## config.mk

```make
export PLATFORM = asap7
export DESIGN_NAME = spu_hazard_ctrl
export DESIGN_NICKNAME = d
export VERILOG_FILES = /design/src/rtl/spu_hazard_ctrl.sv
export SDC_FILE = /design/constraint.sdc
export NUM_CORES = 1
export LEC_CHECK = 0
export BUFFER_PORTS_ARGS = -buffer_cell BUFx3_ASAP7_75t_R
export CAP_MARGIN = 5
export CORE_MARGIN = 1.5
export CORE_UTILIZATION = 30
export CORNER = WC
export CTS_BUF_LIST = BUFx8_ASAP7_75t_R
export DETAILED_ROUTE_END_ITERATION = 16
export PLACE_DENSITY = 0.5
export SYNTH_ARGS = -nofsm -noshare
export SYNTH_HDL_FRONTEND = slang
export SYNTH_SLANG_ARGS = --single-unit
```

## constraint.sdc

```tcl
# times in ps, capacitances in fF
create_clock -name clk -period 615 [get_ports clk]
set_input_delay 0 -clock clk [delete_from_list [all_inputs] [get_ports clk]]
set_output_delay 0 -clock clk [all_outputs]
set_load 0.5 [all_outputs]
```

## src/rtl/spu_hazard_ctrl.sv

```systemverilog
// rtl/spu_hazard_ctrl.sv - SPU pipeline hazard controller: forwarding selects, load-use, long-op and flush sequencing
//
// Tracks the destination of every in-flight instruction (EX and MEM slots)
// and produces registered EX-stage forwarding selects plus the stall/bubble/
// flush controls for the ID and ID/EX stages.
//
// Ports:
//   clk, rst_n                    clock (rising edge), async active-low reset
//   id_valid                      ID holds a real instruction
//   id_ra/id_rb/id_rc             source register addresses
//   id_use_a/id_use_b/id_use_c    source actually read
//   id_rt, id_wr                  destination register and write enable
//   id_load, id_long              load / long-latency instruction in ID
//   ex_br_taken                   taken branch resolved in EX (one cycle)
//   stall_id                      hold PC and IF/ID (combinational)
//   flush_ifid                    invalidate IF/ID (combinational)
//   ex_hold                       hold ID/EX, long op executing (registered)
//   ex_bubble                     load a bubble into ID/EX (combinational)
//   ReadData{1,2,3}Sel_EX         operand A/B/C select: 00 RF, 01 MEM, 10 WB

module spu_hazard_ctrl #(
    parameter int REG_W    = 7,
    parameter int LONG_LAT = 4
) (
    input  logic             clk,
    input  logic             rst_n,
    input  logic             id_valid,
    input  logic [REG_W-1:0] id_ra,
    input  logic [REG_W-1:0] id_rb,
    input  logic [REG_W-1:0] id_rc,
    input  logic             id_use_a,
    input  logic             id_use_b,
    input  logic             id_use_c,
    input  logic [REG_W-1:0] id_rt,
    input  logic             id_wr,
    input  logic             id_load,
    input  logic             id_long,
    input  logic             ex_br_taken,
    output logic             stall_id,
    output logic             flush_ifid,
    output logic             ex_hold,
    output logic             ex_bubble,
    output logic [1:0]       ReadData1Sel_EX,
    output logic [1:0]       ReadData2Sel_EX,
    output logic [1:0]       ReadData3Sel_EX
);

    typedef enum logic {ST_IDLE, ST_BUSY} state_t;

    localparam logic [3:0] LP_CNT_INIT = 4'(LONG_LAT - 1);

    // Slots keep only what is ever compared: valid&wr folded into a single
    // write-enable, load only for the EX slot. A WB-slot producer has already
    // written the write-through RF, so nothing beyond MEM needs tracking.
    logic             r_ex_wen;
    logic             r_ex_load;
    logic [REG_W-1:0] r_ex_rt;
    logic             r_mem_wen;
    logic [REG_W-1:0] r_mem_rt;

    state_t           r_state;
    logic [3:0]       r_cnt;
    logic             r_ex_hold;
    logic [1:0]       r_sel_a;
    logic [1:0]       r_sel_b;
    logic [1:0]       r_sel_c;

    logic w_hit_ex_a, w_hit_ex_b, w_hit_ex_c;
    logic w_hit_mem_a, w_hit_mem_b, w_hit_mem_c;
    logic [1:0] w_sel_a, w_sel_b, w_sel_c;
    logic w_busy;
    logic w_load_use;
    logic w_issue;

    assign w_hit_ex_a  = id_use_a & r_ex_wen  & (r_ex_rt  == id_ra);
    assign w_hit_ex_b  = id_use_b & r_ex_wen  & (r_ex_rt  == id_rb);
    assign w_hit_ex_c  = id_use_c & r_ex_wen  & (r_ex_rt  == id_rc);
    assign w_hit_mem_a = id_use_a & r_mem_wen & (r_mem_rt == id_ra);
    assign w_hit_mem_b = id_use_b & r_mem_wen & (r_mem_rt == id_rb);
    assign w_hit_mem_c = id_use_c & r_mem_wen & (r_mem_rt == id_rc);

    // Nearest producer wins: the EX-slot producer will sit in MEM next cycle.
    assign w_sel_a = w_hit_ex_a ? 2'b01 : (w_hit_mem_a ? 2'b10 : 2'b00);
    assign w_sel_b = w_hit_ex_b ? 2'b01 : (w_hit_mem_b ? 2'b10 : 2'b00);
    assign w_sel_c = w_hit_ex_c ? 2'b01 : (w_hit_mem_c ? 2'b10 : 2'b00);

    assign w_busy     = (r_state == ST_BUSY);
    assign w_load_use = id_valid & r_ex_load & (w_hit_ex_a | w_hit_ex_b | w_hit_ex_c);
    assign w_issue    = ~w_busy & id_valid & ~ex_br_taken & ~w_load_use;

    // Flush lets the fetch redirect proceed even over a load-use hazard.
    assign stall_id   = w_busy | (~ex_br_taken & w_load_use);
    assign ex_bubble  = ~w_busy & (ex_br_taken | w_load_use);
    assign flush_ifid = ex_br_taken;

    assign ex_hold         = r_ex_hold;
    assign ReadData1Sel_EX = r_sel_a;
    assign ReadData2Sel_EX = r_sel_b;
    assign ReadData3Sel_EX = r_sel_c;

    always_ff @(posedge clk or negedge rst_n) begin
        if (!rst_n) begin
            r_ex_wen  <= 1'b0;
            r_ex_load <= 1'b0;
            r_ex_rt   <= '0;
            r_mem_wen <= 1'b0;
            r_mem_rt  <= '0;
            r_state   <= ST_IDLE;
            r_cnt     <= 4'd0;
            r_ex_hold <= 1'b0;
            r_sel_a   <= 2'b00;
            r_sel_b   <= 2'b00;
            r_sel_c   <= 2'b00;
        end else if (w_busy) begin
            // Long op frozen in EX; MEM drains to bubbles, selects hold.
            r_mem_wen <= 1'b0;
            r_cnt     <= r_cnt - 4'd1;
            if (r_cnt == 4'd1) begin
                r_state   <= ST_IDLE;
                r_ex_hold <= 1'b0;
            end
        end else begin
            r_mem_wen <= r_ex_wen;
            r_mem_rt  <= r_ex_rt;
            r_ex_wen  <= w_issue & id_wr;
            r_ex_load <= w_issue & id_load;
            r_ex_rt   <= id_rt;
            r_sel_a   <= w_issue ? w_sel_a : 2'b00;
            r_sel_b   <= w_issue ? w_sel_b : 2'b00;
            r_sel_c   <= w_issue ? w_sel_c : 2'b00;
            if (w_issue & id_long) begin
                r_state   <= ST_BUSY;
                r_cnt     <= LP_CNT_INIT;
                r_ex_hold <= 1'b1;
            end
        end
    end

endmodule

```

# == Word level (Yosys, flattened, before mapping) ==
# Index checks and enable logic that the tools add are counted.
# op_classes
addsub,1
reduce_logical,2
n_eq_ne,8
bitwise_logic,29
n_mux,18
# op_table
op,count
7-bit == test,6
1-bit AND,22
2-bit 2-to-1 mux,9
4-bit 2-to-1 mux,2
1-bit 2-to-1 mux,7
"4-bit by 1-bit == test with 1-bit output, second input constant",1
1-bit bitwise OR,4
"4-bit by 1-bit subtractor with 4-bit output, second input constant",1
1-bit NOT,3
"2-bit by 1-bit inequality test with 1-bit output, second input constant",1
2-bit AND reduction,1
2-bit nonzero test,1
# totals
out_inout_bits,10
register_bits,29

# == Depth between registers and ports, before layout ==
# Gate-level depths: netlist of the first run.
# logic_depth
depth_word,10
ltp_mapped,8

# == Worst setup path after synthesis of the first run ==
# No wires, ideal clock.
# synth_path
kind,flip-flop to flip-flop
from,register r_ex_rt[3]
to,"register r_sel_a[0], in the netlist ReadData1Sel_EX[0]"
stages_incl_launch_ff,8
synth_period_minus_slack_ps,459.3
arrival_ps,448.4
setup_slack_ps,155.7
n_path_buf,2
required_ps,604.1
cell_sequence,DFFASRHQNx1 AO222x2 OR4x1 OR3x1 AO31x2 BUFx6f AO32x1 BUFx3
# synth_between
elab_chain_cells,8
# synth_rtl
element,line,source
start: declaration,57,logic [REG_W-1:0] r_ex_rt;
start signal: assignment,127,r_ex_rt <= id_rt;
"7-bit == test, on equally long branches","75, 76",
"1-bit AND, on equally long branches","75, 76",
1-bit bitwise OR (2 in series),88,assign w_load_use = id_valid & r_ex_load & (w_hit_ex_a | w_hit_ex_b | w_hit_ex_c);
1-bit AND,88,
1-bit NOT,89,assign w_issue = ~w_busy & id_valid & ~ex_br_taken & ~w_load_use;
1-bit AND,89,
2-bit 2-to-1 mux *,128,r_sel_a <= w_issue ? w_sel_a : 2'b00;
end signal: assignment,128,
end: declaration,64,logic [1:0] r_sel_a;
# Mark *: on every way between the ends. The rest lies on a longest branch, timed or not.
# A chain may end at the register's enable or synchronous reset.

# == Final worst setup path of the first run ==
# layout_path
from,register r_ex_rt[1]
to,output port ex_bubble
# layout_between
elab_chain_cells,7
# layout_rtl
element,line,source
"7-bit == test, on equally long branches","75, 76",
"1-bit AND, on equally long branches","75, 76",
1-bit bitwise OR,88,
1-bit bitwise OR *,88,
1-bit AND *,88,
1-bit bitwise OR *,93,assign ex_bubble = ~w_busy & (ex_br_taken | w_load_use);
1-bit AND *,93,
end: declaration,42,"output logic ex_bubble,"
# Marks and branches as above.

==> impl_metrics.yaml, run 1 <==
status:
  status: "finished, final reports clean"
logic_synthesis:
  yosys_register_bits: 29
  yosys_most_used_dff: "DFFASRHQNx1"
  yosysTopAreaCell: "DFFASRHQNx1"
  netlist_area_um2: 30.4
  yosysMostFrequentCell: "XOR2x2"
  synth-async-reset-ratio_pct: 100
  ys_warn_count: 1
  synth_commonest_cells: "XOR2x2, DFFASRHQNx1, INVx1"
  synthDistinctLibCells: 36
  yosys-top-cells-area: "DFFASRHQNx1, XOR2x2, NOR2x1"
  syn_area_per_cell_um2: 0.150
  synth.top_cell.area_share_pct: 36.2
  synthCells: 202
  synth_seq_area_share_pct: 36.2
finish:
  synthToLayoutAreaGrowth_pct: 28.4
  layout-drive-gt1-share_pct: 49.0
  nets: 325
  n_antenna_cell: 0
  final_util_pct: 39.9
global_route:
  gr-usage-m3_pct: 9.33
  grt_pass1_wl_mm: 1.06
  busiest_layer: "M2"
  grt_max_degree: 30
  grt_use_m2_pct: 11.6
  grt_pass1_vias: 2016
  grt_usage_pct: 5.01
  grt_overflow: 0
  grt_use_m4_pct: 2.13
sta:
  layout_setup_ws_ps: 104
  finalCritPeriodShare_pct: 83.0
  drv_slew: 0
  rsz0062_at_grt: "no"
  hold_viol: 0
  setup_tns_ps: 0
  fin_skew_ps: 3.06
  tightest_slew_ps: 204
  finalCriticalPeriod_ps: 511
  relSlewSlack_pct: 36.3
  finalSetupViolCount: 0
  fmax_mhz: 1960
setup_path:
  path_buf_inv: 1
  criticalPathCategory: "register to primary output"
  crit_required_ps: 615
  crit_slowest_cell: "DFFASRHQNx1"
  path_max_fanout: 11
  arrival_ps: 511
  cp-end-kind: "primary output"
  critPathMaxStageDelay_ps: 130
  crit_chain: "AO222x2 > OR4x1 > OR3x1 > AO31x2 > AOI21x1 > BUFx3"
  crit_family: "compound AO/OA/AOI/OAI gates"
  start_kind: "register"
detailed_routing:
  first_pass_iters: 2
  avgViaCountPerCell: 5.99
  antenna_left: 0
  drt_iter0_drc: 81
  totalWireLength_um: 672
  vias: 2155
  avgRoutedWirePerCell_um: 1.87
  drc: 0
cts:
  cts_tree: "built"
  cts_buffers: 5
  clockRootBuffer: "BUFx8"
  clk_pin_slew_ps: 21
  clock_path_buffers: 2
  cts_setup_buffers: 0
  clk-insertion-delay-late_ps: 66
  hold_buffers: 22
  cts.sinks: 29
  h-tree-depth: 2
  post_cts_resized: 0
floorplanning:
  num_rows: 36
  start_util_pct: 31.1
  ios: 48
  die_y_um: 13.1
  die_w_um: 13.1
  core_um2: 97.6
  design.die.area_um2: 171
flow_run:
  drv_cap: 0
placement:
  portBuffers: 47
  preCtsSetupSlack_ps: 157
  hpwl_um: 534
  gp_congestion: 0.558
power_and_ir_drop:
  finalPower_mw: 0.262
  powerDensity_nw_per_um2: 6720
  p_leak_nw: 377
  irDropWorstVdd_mv: 2.54
hold_path:
  worstHoldPathType: "input pin to register"
==> worst paths after layout <==
| path | start | to | slack [ps] | depth (start not counted) |
|---|---|---|---|---|
| min in group asynchronous | rst_n | r_cnt[2] | 18 | 3 |
| max | r_ex_rt[1] | ex_bubble | 104 | 6 |
| max reg2reg | r_ex_rt[1] | ex_hold | 156 | 5 |
| min reg2reg | ReadData2Sel_EX[1] | ReadData2Sel_EX[1] | 99 | 2 |
| max in group asynchronous | rst_n | r_mem_wen | 557 | 3 |
| min | id_rt[1] | r_ex_rt[1] | 13 | 4 |
==> metal layers <==
metal  vias to the layer above  routed length (um)
M3                         103                 301
M1                         821                   -
M2                        1210                 289
M5                           0                  26
M6                           0                   0
M7                           -                   0
M4                          21                  54
==> cells by family after synthesis <==
kind of cell	Yosys count	synth area share [%]
AND/OR/NAND/NOR	65	21.2
AO/OA/AOI/OAI	35	14.8
XOR/XNOR	37	19.5
buffers and inverters	35	8.07
flip-flops	29	36.2
other	1	0.144
==> registers in the layout, indices dropped and copies added (netlist names) <==
name / cells
ReadData1Sel_EX: 2
ReadData2Sel_EX: 2
ReadData3Sel_EX: 2
ex_hold: 1
r_cnt: 4
r_ex_load: 1
r_ex_rt: 7
r_ex_wen: 1
r_mem_rt: 7
r_mem_wen: 1
r_state: 1
==> tightest hold or removal path, cell delays in order <==
cell and delay (ps):
BUFx2 23, BUFx3 24, BUFx2 26, AO21x1 28
==> placed cells by master, fill, tap and decap left out, drive strengths merged <==
cell and n:
NOR2 14, INV 16, AOI211 1, OA31 2, AND5 1, NOR3 1, AND3 5, OAI22 1
OAI21 1, AO31 2, XOR2 35, NAND2 10, AO21 6, OR2 4, OR3 1, OA21 1
BUF 77, AND2 11, NAND3 2, AOI21 9, OR4 3, OA33 1, AO32 10, AND4 13
TIEHI 29, XNOR2 2, AO222 1, DFFASRHQN 29
==> area by class of cell <==
cell class | instances | area, um2
Sequential cell | 29 | 11.0
Multi-Input combinational cell | 137 | 16.9
Tap cell | 72 | 2.10
Timing Repair Buffer | 70 | 5.79
Inverter | 15 | 0.671
Clock buffer | 7 | 1.22
Tie cell | 29 | 1.27
Fill cell | 526 | 58.6
Clock inverter | 1 | 0.0583
==> report_power, final <==
group          switching (mW)  internal, mW  total (mW)
clock                  0.0160        0.0304      0.0464
sequential             0.0267        0.0618      0.0886
combinational          0.0493        0.0775       0.127
==> stage by stage <==
stage / std cells / area (um2) / hold slack (ps)
2_1_floorplan: 230 / 31.6 / -28.2
3_3_place_gp: 330 / 36.1 / 28.3
3_5_place_dp: 330 / 36.1 / 28.0
4_1_cts: 360 / 39.0 / 12.0
5_1_grt: 360 / 39.0 / 12.6
6_report: 360 / 39.0 / 12.9
No activity file was read; power rests on OpenSTA's default activity.
==> run 2: changes to the inputs <==
- PLACE_DENSITY: 0.5 -> 0.52
- clock period: 615 -> 430 ps (I/O delays scaled with it)
==> run 2 against run 1 <==
Net effect:
- the flow now finishes with violations (setup timing)
- clock power rose by 26%
- cell area grew 2.5%
- sequential share of layout area shrank 0.69 points
- register-to-register slack worse by 160 ps
- non-clock buffer count increased by 15
- clock skew is 0.15 ps lower
- routed wire length up 1.8%
- worst hold slack lost 1.6 ps
- highest routed layer unchanged
==> impl_metrics.yaml, run 2 (synthesized netlist as in run 1, its figures left out) <==
status:
  status: "complete, but fails checks"
  violations: "setup timing"
power_and_ir_drop:
  p_leak_nw: 392
  powerDensity_nw_per_um2: 9490
  finalPower_mw: 0.379
  irDropWorstVdd_mv: 2.97
cts:
  clk-insertion-delay-late_ps: 67
  clock_path_buffers: 2
  cts.sinks: 29
  h-tree-depth: 2
  clockRootBuffer: "BUFx8"
  clk_pin_slew_ps: 22
  cts_buffers: 5
  cts_tree: "built"
sta:
  fmax_mhz: 2260
  finalSetupViolCount: 3
  rsz0062_at_grt: "yes"
  drv_slew: 0
  layout_setup_ws_ps: -12.8
  finalCritPeriodShare_pct: 103
  finalCriticalPeriod_ps: 443
  fin_skew_ps: 2.91
  tightest_slew_ps: 206
  relSlewSlack_pct: 35.6
  hold_viol: 0
detailed_routing:
  vias: 2203
  drt_iter0_drc: 115
  first_pass_iters: 2
  avgViaCountPerCell: 5.87
  avgRoutedWirePerCell_um: 1.82
  antenna_left: 0
  totalWireLength_um: 684
  drc: 0
global_route:
  grt_overflow: 0
  grt_pass1_vias: 2184
  grt_usage_pct: 5.18
  grt_max_degree: 30
  grt_pass1_wl_mm: 1.09
finish:
  final_common_cell: "BUFx3"
  final_util_pct: 40.9
  final_cell_mix: "BUFx3, XOR2x2, BUFx2"
  layout-drive-gt1-share_pct: 51.5
  top_regs: "r_ex_rt: 7 flops, r_mem_rt: 7 flops, r_cnt: 4 flops"
  n_antenna_cell: 0
  fillers: 530
  final_cells: 375
  synthToLayoutAreaGrowth_pct: 31.6
  nets: 340
setup_path:
  start_kind: "register"
  r2r_cells: 6
  crit_family: "compound AO/OA/AOI/OAI gates"
  critPathMaxStageDelay_ps: 98
  r2r-start: "r_ex_rt[1]"
  crit_chain: "AO222x2 > OR4x1 > OR3x1 > AO31x2 > AOI21x1 > BUFx3"
  rrSetupSlack_ps: -5
  cp-end-kind: "primary output"
  crit_slowest_cell: "DFFASRHQNx1"
  crit_required_ps: 430
  timing.rr.end: "ex_hold"
  path_buf_inv: 1
  arrival_ps: 443
  criticalPathCategory: "register to primary output"
  path_max_fanout: 3
floorplanning:
  start_util_pct: 31.1
  die_y_um: 13.1
  design.die.area_um2: 171
  ios: 48
  die_w_um: 13.1
  num_rows: 36
  core_um2: 97.6
hold_path:
  worstHoldPathType: "input pin to register"
  min_from: "id_rt[3]"
  holdPathEnd: "r_ex_rt[3]"
  hold_depth: 4
placement:
  gp_congestion: 0.537
  hpwl_um: 536
  portBuffers: 47
  dp.cells: 339
flow_run:
  drv_cap: 0
-- run 2: cell types whose count changed in the layout (fill, tap and decap cells not counted) --
cell    before  now
INVx3        0    2
BUFx2       23   34
BUFx4f       0    1
BUFx8        7    5
BUFx3       47   50
-- run 2: worst max path at each step --
stage	from	to	slack (ps)	cells past startpoint
6_report	r_ex_rt[1]	ex_bubble	-13	6
5_1_grt	r_ex_rt[1]	ex_bubble	-21	6
4_1_cts	r_ex_rt[1]	ex_bubble	-14	6
3_5_place_dp	r_ex_rt[1]	r_cnt[1]	12	6
3_3_place_gp	r_ex_rt[1]	r_cnt[1]	14	6
2_1_floorplan	r_ex_rt[4]	ReadData1Sel_EX[0]	-27	7
-- run 2: area by class of cell --
cell class                      count  area, um2  area share (%)
Multi-Input combinational cell    137       16.9            42.2
Timing Repair Buffer               85       6.97            17.4
Clock inverter                      3      0.204           0.511
Tie cell                           29       1.27            3.17
Inverter                           15      0.671            1.68
Tap cell                           72       2.10            5.25
Sequential cell                    29       11.0            27.5
Clock buffer                        5      0.875            2.19
-- run 2: worst min-delay path, stage by stage --
cell and delay (ps):
BUFx2 23, BUFx3 24, BUFx2 26, AO21x1 28
-- run 2: repair_timing --
| item | 4_1_cts | 5_1_grt |
|---|---|---|
| setup endpoints to repair | 2 | 14 |
| setup buffers | 2 | 4 |
| pin swaps | 2 | 1 |
| hold endpoints to repair | 39 | 0 |
| hold buffers | 22 | 0 |
| gates resized for setup | 1 | 2 |
-- run 2: metrics by stage --
| stage | setup TNS [ps] | setup WS (ps) | hold slack (ps) | cell area, um2 |
|---|---|---|---|---|
| after floorplan | -189 | -27.0 | -28.2 | 31.6 |
| after global placement | 0 | 14.1 | 28.4 | 36.8 |
| after detailed placement | 0 | 12.2 | 29.6 | 36.8 |
| after CTS | -56.3 | -13.9 | 10.6 | 39.6 |
| after global routing | -53.7 | -21.3 | 12.0 | 40.0 |
| final | -27.9 | -12.8 | 11.3 | 40.0 |
-- run 2: where the power goes --
part	internal (mW)	total (mW)	switching (mW)	leakage, nW
logic	0.121	0.204	0.0822	306
clock network	0.0328	0.0586	0.0258	19.3
registers	0.0883	0.117	0.0286	66.1
-- run 2: routing by layer --
metal  wire length [um]  vias to the layer above  GRT usage (%)  share of wire (%)
M5                   26                        0           1.61                3.8
M4                   58                       26           2.28                8.5
M3                  314                      105           9.56                 46
M1                    -                      850              -                  -
M7                    0                        -              0                  0
M6                    0                        0              0                  0
M2                  284                     1222           11.9                 42
==> run 3: changes to the inputs <==
- ABC_CLOCK_PERIOD_IN_PS: not set -> 430
- CORE_UTILIZATION: 30 -> 24
- GPL_ROUTABILITY_DRIVEN: not set -> 0
- PLACE_DENSITY: 0.52 -> 0.44
==> run 3 against run 2 <==
Net effect:
- the flow still finishes with violations (setup timing)
- combinational power up 4%
- first-iteration DRC count shrank 56%
- maximum frequency hardly changed
- worst setup slack better by 0.060 ps
- critical path type unchanged
- largest cell class unchanged
==> impl_metrics.yaml, run 3 (synthesized netlist as in run 1, its figures left out) <==
finish:
  final_cell_mix: "BUFx3, XOR2x2, BUFx2"
  layout-drive-gt1-share_pct: 52.4
  final_area_um2: 40.7
  n_antenna_cell: 0
  synthToLayoutAreaGrowth_pct: 34.1
  fillers: 603
  final_common_cell: "BUFx3"
  nets: 344
  top_regs: "r_ex_rt: 7 flops, r_mem_rt: 7 flops, r_cnt: 4 flops"
  final_cells: 389
sta:
  rsz0062_at_grt: "yes"
  fin_skew_ps: 3.15
  hold_viol: 0
  finalSetupViolCount: 11
  fmax_mhz: 2260
  relSlewSlack_pct: 34.1
  drv_slew: 0
  tightest_slew_ps: 211
  finalCritPeriodShare_pct: 103
  finalCriticalPeriod_ps: 443
  layout_setup_ws_ps: -12.7
power_and_ir_drop:
  p_seq_share_pct: 30.0
  p_leak_nw: 400
  switching_share_pct: 35.3
  cell_internal_pwr_mw: 0.253
  p_clk_share_pct: 15.7
  irDropWorstVdd_mv: 3.49
  powerDensity_nw_per_um2: 9600
  p_switching_mw: 0.138
  finalPower_mw: 0.391
  power_frac_comb_pct: 54.3
detailed_routing:
  m4_length_um: 62
  antenna_left: 0
  first_pass_iters: 2
  avgViaCountPerCell: 5.70
  avgRoutedWirePerCell_um: 1.82
  totalWireLength_um: 707
  drt_iter0_drc: 51
  wl_m2_um: 302
  vias: 2216
  drc: 0
  m3_length_um: 317
floorplanning:
  die_w_um: 14.2
  num_rows: 41
  core_um2: 124
  die_y_um: 14.2
  ios: 48
  start_util_pct: 24.4
  design.die.area_um2: 203
cts:
  cts.sinks: 29
  clock_path_buffers: 2
  clk-insertion-delay-late_ps: 67
  clockRootBuffer: "BUFx8"
  cts_buffers: 5
  clk_pin_slew_ps: 21
  cts_tree: "built"
  h-tree-depth: 2
global_route:
  grt_max_degree: 30
  grt_overflow: 0
  grt_pass1_vias: 2189
  grt_usage_pct: 4.38
  grt_pass1_wl_mm: 1.11
setup_path:
  crit_chain: "AO222x2 > OR4x1 > OR3x1 > AO31x2 > AOI21x1 > BUFx3"
  crit_slowest_cell: "DFFASRHQNx1"
  r2r_cells: 7
  path_max_fanout: 3
  path_buf_inv: 1
  criticalPathCategory: "register to primary output"
  r2r-start: "r_ex_rt[1]"
  cp-end-kind: "primary output"
  startpoint: "r_ex_rt[4]"
  critPathMaxStageDelay_ps: 99
  timing.rr.end: "ReadData3Sel_EX[1]"
  arrival_ps: 443
  crit_required_ps: 430
  rrSetupSlack_ps: -4
  start_kind: "register"
  crit_family: "compound AO/OA/AOI/OAI gates"
hold_path:
  min_from: "id_long"
  holdPathEnd: "r_state"
  worstHoldPathType: "input pin to register"
  hold_depth: 3
status:
  violations: "setup timing"
  status: "complete, but fails checks"
flow_run:
  drv_cap: 0
placement:
  dpl_cell_area_um2: 37.2
  dp.cells: 351
  portBuffers: 47
  hpwl_um: 581
==> run 3: what timing repair did <==
item                                    CTS  global route
resized for setup                         3             2
hold buffers                             21             0
setup buffers                             6             3
pin swaps                                 5             3
hold endpoints to repair                 39             0
endpoints found under the setup margin    2            14
==> run 3: cell type report <==
cell class,instances,area (um2),area share [%]
clock buffer,6,1.05,2.58
clock inverter,2,0.117,0.286
inverter,15,0.671,1.65
multi-input combinational,137,17.0,41.6
sequential,29,11.0,27.0
tap,82,2.39,5.87
tie,29,1.27,3.11
timing repair buffer,89,7.29,17.9
==> run 3: power groups by stage <==
| stage | registers (mW) | logic (mW) | clock network [mW] |
|---|---|---|---|
| after detailed placement | 0.120 | 0.199 | 0 |
| final | 0.117 | 0.212 | 0.0616 |
| after global placement | 0.120 | 0.199 | 0 |
| after CTS | 0.118 | 0.209 | 0.0627 |
| after global routing | 0.120 | 0.223 | 0.0652 |
| after floorplan | 0.117 | 0.171 | 0 |
==> run 3: worst register-to-register path, stage delays in order, from the launching register on <==
cell and delay (ps):
DFFASRHQNx1 96, BUFx3 45, OR2x4 50, AND4x1 39, NAND3x2 34, AO31x2 45
BUFx2 49, AO32x1 45
==> run 3: through the flow <==
step / setup slack, ps / util, % / hold slack (ps) / TNS (ps)
3_5_place_dp: 9.47 / 29.9 / 27.9 / 0
4_1_cts: -12.0 / 32.5 / 0.292 / -60.0
6_report: -12.7 / 32.8 / 0.649 / -48.8
5_1_grt: -26.9 / 32.8 / 1.48 / -186
2_1_floorplan: -27.0 / - / -28.2 / -189
3_3_place_gp: 10.1 / 29.9 / 28.1 / 0
==> run 3: worst max path at each step <==
stage | endpoint | slack [ps] | depth (start not counted)
after floorplan | ReadData1Sel_EX[0] | -27 | 7
after global placement | r_cnt[1] | 10 | 6
after detailed placement | r_cnt[0] | 9 | 6
after CTS | ex_bubble | -12 | 6
after global routing | ex_bubble | -27 | 6
final | ex_bubble | -13 | 6
==> run 3: metal layers <==
| layer | up-vias | track usage, % | share of wire [%] |
|---|---|---|---|
| M1 | 858 | - | - |
| M2 | 1236 | 10.0 | 43 |
| M3 | 98 | 8.28 | 45 |
| M4 | 24 | 2.07 | 8.8 |
| M5 | 0 | 1.15 | 3.5 |
| M6 | 0 | 0 | 0 |
| M7 | - | 0 | 0 |
